==> src/rtl/lc3b_types.sv <==
// Shared types for the LC-3b memory subsystem.
package lc3b_types;

    typedef enum logic [1:0] {
        IDLE,
        WRITEBACK,
        ALLOCATE
    } lc3b_dcache_state;

    // lru_dataout value that names way A as the victim.
    localparam logic LRU_VICTIM_A = 1'b1;

endpackage

==> src/rtl/sat_counter.sv <==
// Saturating up-counter with synchronous clear; holds at all-ones instead of wrapping.
module sat_counter #(
    parameter int WIDTH = 16
) (
    input  logic             clk,
    input  logic             i_clear,
    input  logic             i_inc,
    output logic [WIDTH-1:0] o_count
);

    logic [WIDTH-1:0] r_count;

    // NOTE: clocked state uses non-blocking assignments so every register samples pre-edge values.
    always_ff @(posedge clk) begin
        if (i_clear) begin
            r_count <= '0;
        end else if (i_inc && (r_count != '1)) begin
            r_count <= r_count + WIDTH'(1);
        end
    end

    assign o_count = r_count;

endmodule

==> src/rtl/dcache_control.sv <==
// Two-way set-associative L1 data cache controller: hit handling, write-back and
// allocate sequencing against L2, plus hit/miss/write-back counters.
module dcache_control
    import lc3b_types::*;
#(
    parameter int CNT_WIDTH = 16
) (
    input  logic                 clk,
    input  logic                 reset,
    input  logic                 dcache_read,
    input  logic                 dcache_write,
    output logic                 dcache_resp,
    input  logic                 hit_A,
    input  logic                 hit_B,
    input  logic                 valid_A_dataout,
    input  logic                 valid_B_dataout,
    input  logic                 dirty_A_dataout,
    input  logic                 dirty_B_dataout,
    input  logic                 lru_dataout,
    output logic                 valid_A_write,
    output logic                 valid_B_write,
    output logic                 dirty_A_write,
    output logic                 dirty_B_write,
    output logic                 tag_A_write,
    output logic                 tag_B_write,
    output logic                 data_A_write_ctrl,
    output logic                 data_B_write_ctrl,
    output logic                 lru_write,
    output logic                 valid_A_datain,
    output logic                 valid_B_datain,
    output logic                 dirty_A_datain,
    output logic                 dirty_B_datain,
    output logic                 lru_datain,
    output logic                 pmemaddressmux_sel,
    output logic                 replacemux_sel,
    output logic                 L2_read,
    output logic                 L2_write,
    input  logic                 L2_resp,
    output logic [CNT_WIDTH-1:0] hit_count,
    output logic [CNT_WIDTH-1:0] miss_count,
    output logic [CNT_WIDTH-1:0] wb_count
);

    lc3b_dcache_state r_state;
    lc3b_dcache_state w_next_state;

    logic w_req;
    logic w_hit;
    logic w_victim_a;
    logic w_victim_dirty;
    logic w_hit_inc;
    logic w_miss_inc;
    logic w_wb_inc;
    logic [CNT_WIDTH-1:0] w_hit_cnt;
    logic [CNT_WIDTH-1:0] w_miss_cnt;
    logic [CNT_WIDTH-1:0] w_wb_cnt;

    assign w_req          = dcache_read | dcache_write;
    assign w_hit          = hit_A | hit_B;
    assign w_victim_a     = (lru_dataout == LRU_VICTIM_A);
    assign w_victim_dirty = w_victim_a ? (valid_A_dataout & dirty_A_dataout)
                                       : (valid_B_dataout & dirty_B_dataout);

    always_ff @(posedge clk) begin
        if (reset) begin
            r_state <= IDLE;
        end else begin
            r_state <= w_next_state;
        end
    end

    // NOTE: every output gets a default before the case so no path leaves one unassigned (no latches).
    always_comb begin
        w_next_state       = r_state;
        dcache_resp        = 1'b0;
        valid_A_write      = 1'b0;
        valid_B_write      = 1'b0;
        dirty_A_write      = 1'b0;
        dirty_B_write      = 1'b0;
        tag_A_write        = 1'b0;
        tag_B_write        = 1'b0;
        data_A_write_ctrl  = 1'b0;
        data_B_write_ctrl  = 1'b0;
        lru_write          = 1'b0;
        valid_A_datain     = 1'b0;
        valid_B_datain     = 1'b0;
        dirty_A_datain     = 1'b0;
        dirty_B_datain     = 1'b0;
        lru_datain         = 1'b0;
        pmemaddressmux_sel = 1'b0;
        replacemux_sel     = 1'b0;
        L2_read            = 1'b0;
        L2_write           = 1'b0;
        w_hit_inc          = 1'b0;
        w_miss_inc         = 1'b0;
        w_wb_inc           = 1'b0;

        if (reset) begin
            w_next_state = IDLE;
        end else begin
            replacemux_sel = 1'b1;
            unique case (r_state)
                IDLE: begin
                    if (w_req && w_hit) begin
                        dcache_resp = 1'b1;
                        lru_write   = 1'b1;
                        lru_datain  = !hit_A;
                        w_hit_inc   = 1'b1;
                        if (dcache_write) begin
                            dirty_A_write  = hit_A;
                            dirty_A_datain = hit_A;
                            dirty_B_write  = !hit_A;
                            dirty_B_datain = !hit_A;
                        end
                    end else if (w_req) begin
                        w_miss_inc   = 1'b1;
                        w_next_state = w_victim_dirty ? WRITEBACK : ALLOCATE;
                    end
                end
                WRITEBACK: begin
                    L2_write           = 1'b1;
                    pmemaddressmux_sel = 1'b1;
                    if (L2_resp) begin
                        w_wb_inc     = 1'b1;
                        w_next_state = ALLOCATE;
                    end
                end
                ALLOCATE: begin
                    L2_read        = 1'b1;
                    replacemux_sel = 1'b0;
                    if (L2_resp) begin
                        // Refill the victim way: new line, valid and clean.
                        data_A_write_ctrl = w_victim_a;
                        tag_A_write       = w_victim_a;
                        valid_A_write     = w_victim_a;
                        valid_A_datain    = 1'b1;
                        dirty_A_write     = w_victim_a;
                        data_B_write_ctrl = !w_victim_a;
                        tag_B_write       = !w_victim_a;
                        valid_B_write     = !w_victim_a;
                        valid_B_datain    = 1'b1;
                        dirty_B_write     = !w_victim_a;
                        w_next_state      = IDLE;
                    end
                end
                default: w_next_state = IDLE;
            endcase
        end
    end

    // NOTE: only the counters clear on reset; the metadata arrays live in the datapath and keep their contents.
    sat_counter #(.WIDTH(CNT_WIDTH)) u_hit_counter (
        .clk     (clk),
        .i_clear (reset),
        .i_inc   (w_hit_inc),
        .o_count (w_hit_cnt)
    );

    sat_counter #(.WIDTH(CNT_WIDTH)) u_miss_counter (
        .clk     (clk),
        .i_clear (reset),
        .i_inc   (w_miss_inc),
        .o_count (w_miss_cnt)
    );

    sat_counter #(.WIDTH(CNT_WIDTH)) u_wb_counter (
        .clk     (clk),
        .i_clear (reset),
        .i_inc   (w_wb_inc),
        .o_count (w_wb_cnt)
    );

    assign hit_count  = reset ? '0 : w_hit_cnt;
    assign miss_count = reset ? '0 : w_miss_cnt;
    assign wb_count   = reset ? '0 : w_wb_cnt;

endmodule
==> config.mk <==
export PLATFORM = ihp-sg13g2
export DESIGN_NAME = dcache_control
export DESIGN_NICKNAME = d
export VERILOG_FILES = /design/src/rtl/lc3b_types.sv /design/src/rtl/sat_counter.sv /design/src/rtl/dcache_control.sv
export SDC_FILE = /design/constraint.sdc
export NUM_CORES = 1
export LEC_CHECK = 0
export BUFFER_PORTS_ARGS = -buffer_cell sg13g2_buf_2
export CAP_MARGIN = 5
export CORE_ASPECT_RATIO = 0.8
export CORE_UTILIZATION = 25
export CTS_BUF_LIST = sg13g2_buf_16
export DETAILED_ROUTE_END_ITERATION = 7
export PLACE_DENSITY_LB_ADDON = 0.15
export SETUP_SLACK_MARGIN = 0.1
export SLEW_MARGIN = 20
export SYNTH_ARGS = -nofsm -noshare
export SYNTH_HDL_FRONTEND = slang
export SYNTH_HIERARCHICAL = 1
export SYNTH_SLANG_ARGS = --single-unit
==> constraint.sdc <==
create_clock -name clk -period 2.7 [get_ports clk]
set_input_delay 0.27 -clock clk [delete_from_list [all_inputs] [get_ports clk]]
set_output_delay 0.27 -clock clk [all_outputs]
set_load 0.02 [all_outputs]
# After elaboration in Yosys (flattened, before gate mapping)
# Index checks and enable logic that the tools add are counted.
word_totals:
  ff_bits: 50
  in_bits: 12
  out_inout_bits: 67
  wordCells: 77
classes:
  n_addsub: 3
  eq_ne: 9
  muxes: 49
  n_bitwise: 4
  reduce_logical: 8
op_table:
  columns: ["op", "count"]
  rows:
  - ["$add 16x1->16 const B", 3]
  - ["$mux 16", 3]
  - ["$ne 16x16->1 const B", 3]
  - ["$mux 1", 38]
  - ["$mux 2", 5]
  - ["$ne 2x2->1 const B", 4]
  - ["$pmux 2 s3", 1]
  - ["$logic_and 1x1->1", 4]
  - ["$pmux 1 s2", 2]
  - ["$reduce_and 4->1", 1]
  - ["$and 1x1->1", 2]
  - ["$eq 2x1->1 const B", 1]
  - ["$eq 2x2->1 const B", 1]
  - ["$logic_not 1->1", 2]
  - ["$logic_not 2->1", 1]
  - ["$or 1x1->1", 2]

# Depth between registers and ports, before layout
depth:
  depth_word: 6
  mapped_depth: 7
  mapped_depth_nobuf: 7

# Cells and area by module
# Netlist, hierarchy kept.
modules_own_cells:
  columns: ["mod", "n_inst", "cells_per_inst", "area_each_um2", "seq_area_each_um2"]
  rows:
  - ["sat_counter", 3, 96, 1571.3, 783.8]
  - ["dcache_control", 1, 96, 945.3, 98.0]

# Least setup slack after synthesis
# No wires, ideal clock.
synth_path:
  path_kind: "input -> register"
  start: "input port reset"
  end: "register u_hit_counter.r_count[11], in the netlist u_hit_counter/o_count[11]"
  setup_ns: 0.122
  arrival_ns: 1.562
  t_required_ns: 2.578
  path_slack_ns: 1.017
  path_stages: 7
  n_path_buf: 1
  path_cell_list: "buf_8 -> or3_1 -> nor3_1 -> nand2_1 -> nor3_2 -> and2_1 -> mux2_1"
synth_via:
  elab_chain_len: 2
synth_lines:
  columns: ["element", "line", "text"]
  rows:
  - ["from (decl)", "dcache_control.sv:9", "input logic reset,"]
  - ["$mux 1", null, null]
  - ["named net dcache_resp", "dcache_control.sv:12", "output logic dcache_resp,"]
  - ["$logic_and 1x1->1", "sat_counter.sv:17", "end else if (i_inc && (r_count != '1)) begin"]
  - ["to (signal assigned)", "sat_counter.sv:18", "r_count <= r_count + WIDTH'(1);"]
  - ["to (decl)", "sat_counter.sv:11", "logic [WIDTH-1:0] r_count;"]
# The timed path passes the listed nets, and every way through them passes these cells.
# A chain may end at the register's enable or synchronous reset.

# Worst setup path in the final report
layout_path:
  start: "input port reset"
  end: "output port wb_count[12]"
layout_via:
  elab_chain_len: 1
layout_lines:
  columns: ["element", "line", "text"]
  rows:
  - ["$mux 16", "dcache_control.sv:175", "assign wb_count = reset ? '0 : w_wb_cnt;"]
  - ["to (decl)", "dcache_control.sv:41", "output logic [CNT_WIDTH-1:0] wb_count"]
# Every way passes these cells.

==> results.md <==
- Status: completed
- Clock transition at the registers of the reported paths: 20 ps
- Final setup vio count: 0
- Clock sink count: 50
- Setup crit start: reset
- Final core utilization: 0.3212
- Synth warnings: 6
- Comb pwr share: 0.035
- All-Layer GR Usage: 0.04869
- Wire length on Metal3: 5.236 mm
- Psw: 0.0002859 W
- Post-synth top area cell: dfrbpq_1
- Worst Path Required: 2430 ps
- Syn avg cell area: 14.74 sq um
- Fraction of layout cells with a size suffix above 1: 0.1973
- Internal power: 0.001520 W
- Htree depth: 3
- Yosys reg bits: 50
- Leak: 959.3 nW
- Port-buffer cells: 78
- Final Hold Fails: 0
- Metal2 WL: 7.086 mm
- Tap cell count: 0
- Max-Cap Viols: 0
- Worst Skew: 3.590 ps
- Postcts setup bufs: 0
- Final Wtd Congestion: 0.4765
- Crit start category: primary input
- HP Class: reg -> reg
- Hold buffer count at CTS: 0
- RSZ-0062 raised after global routing: false
- Layout net count: 530
- Core area: 22160 sq um
- Pwr dens: 253.9 nW/um^2
- Sw frac: 0.1582
- Initial antenna violation count: 0
- Max Fclk: 0.5870 GHz
- Initial Util: 0.2553
- Vias in the first global route: 3054
- Slew Viols, Final: 0
- Worst setup path category: in -> out
- Most frequent cells in the layout: buf_2, nor2b_1, dfrbpq_1, tiehi, a21oi_1
- Total I/O pin count: 79
- Rel. slew slack: 0.8449
- Most frequently used flop master after synthesis: dfrbpq_1
- Share of total power in the clock network: 0.404
- Syn Inst Count: 384
- Cell area after synthesis: 5659 sq um
- DRT iter0 DRCs: 91
- Sequential group share of total power: 0.560
- DR vias: 2919
- Worst hold slack: 315.8 ps
- Netlist cell types: 28
- CTS Buffer Depth: 2
- Num CTS Buffers: 9
- CTS tree: done
- Fill cells: 1531
- Post-synthesis sequential area ratio: 0.4328
- Tcrit/Tclk final: 0.6310
- Synth area leaders: dfrbpq_1, nor2b_1, a21oi_1, o21ai_1, nand3_1
- Total routed wirelength: 12.37 mm
- Die height: 169.6 um
- Wire length per cell: 23.69 um
- Clock Tree Root: buf_16
- DR DRC count: 0
- RR Startpoint: r_state[1]
- # resized after CTS: 0
- DR pass1 iterations: 4
- Worst Path Arrival: 1430 ps
- Minimum clock period: 1704 ps
- Ant. Diodes: 0
- Post-DR vias/cell: 5.592
- Multi-input gate area: 2945 sq um
- Gr ovfl total: 0
- Commonest non-fill, non-tap cell in the layout: buf_2
- Reg area: 2449 sq um
- First-pass GRT wire length: 19.63 mm
- Max-fanout violation count: 0
- Worst skew pair latency: 160 ps
- Worst-path maximum fanout: 8
- Setup TNS: 0 ps
- Syn-to-layout area delta: 25.78%
- Hold Startpoint: u_hit_counter/o_count[10]
- Metal4 wire len: 44 um
- Die area: 34460 sq um
- Critical path capture point type: primary output
- Maximum VDD drop: 2700 uV
- Row cnt: 35
- Die Wd: 203.2 um
- Largest net degree at the start of global routing: 9
- Post-DP HPWL: 9.820 mm
- Antenna-violating nets left: 0
- Total power: 0.001807 W
- Yosys top cell area share: 0.4328
- Least-Margin Pin Slew: 388.8 ps
[layer usage]
layer,global-route usage,share of wire
Metal5,0,0
Metal4,0,0.0036
Metal3,0.07585,0.42
Metal2,0.1249,0.57
[per-stage QoR]
step / setup WS [ps] / instance area [sq um] / std cells
2_1_floorplan: 1017 / 5993 / 430
3_3_place_gp: 972.5 / 6677 / 507
3_5_place_dp: 938.3 / 6677 / 507
4_1_cts: 940.0 / 7118 / 522
5_1_grt: 809.8 / 7118 / 522
6_report: 996.3 / 7118 / 522
[cell families after synthesis]
| logic type | share of synthesized area |
|---|---|
| mux | 0.02886 |
| simple gates | 0.3716 |
| buf+inv | 0.04168 |
| other cells | 0.005130 |
| compound gates | 0.1199 |
| flops | 0.4328 |
[power groups by stage]
stage	logic (W)	registers [W]	clock network, W
final	0.0000639	0.00101	0.000730
after global routing	0.0000731	0.00101	0.000779
after CTS	0.0000649	0.00101	0.000751
after detailed placement	0.0000648	0.00102	0
after global placement	0.0000642	0.00102	0
after floorplan	0.0000405	0.00102	0
[cell usage after synthesis (8+ instances only)]
master	n
dfrbpq_1	50
nor2_1	25
o21ai_1	31
nor2b_1	66
and2_1	15
nor3_1	8
and4_1	9
inv_1	19
nand4_1	15
mux2_1	9
nand2_1	15
a21oi_1	37
nand3_1	21
buf_1	15
[worst paths after layout]
check	endpoint	slack, ps	cells past startpoint
max	wb_count[12]	1000	8
min	u_hit_counter/o_count[10]	320	2
max reg2reg	u_hit_counter/o_count[9]	1120	6
min reg2reg	u_hit_counter/o_count[10]	320	2
[registers in the layout (all words and copies together) (netlist names)]
signal and flops:
u_hit_counter/o_count 16, u_miss_counter/o_count 16, u_wb_counter/o_count 16, r_state 2
[layout make-up]
type                       instances  area share
multi-input combinational        295      0.4137
sequential                        50      0.3441
timing repair buffer              93      0.1147
clock buffer                       9     0.05735
tie                               50     0.05098
inverter                          19     0.01453
clock inverter                     6    0.004588
[critical path, cell delays in order]
cell     delay [ps]
buf_2            60
buf_1           160
buf_1           200
buf_1           200
buf_1           200
buf_1           180
nor2b_1          60
buf_2           100
Power figures use the tool's default switching activity.
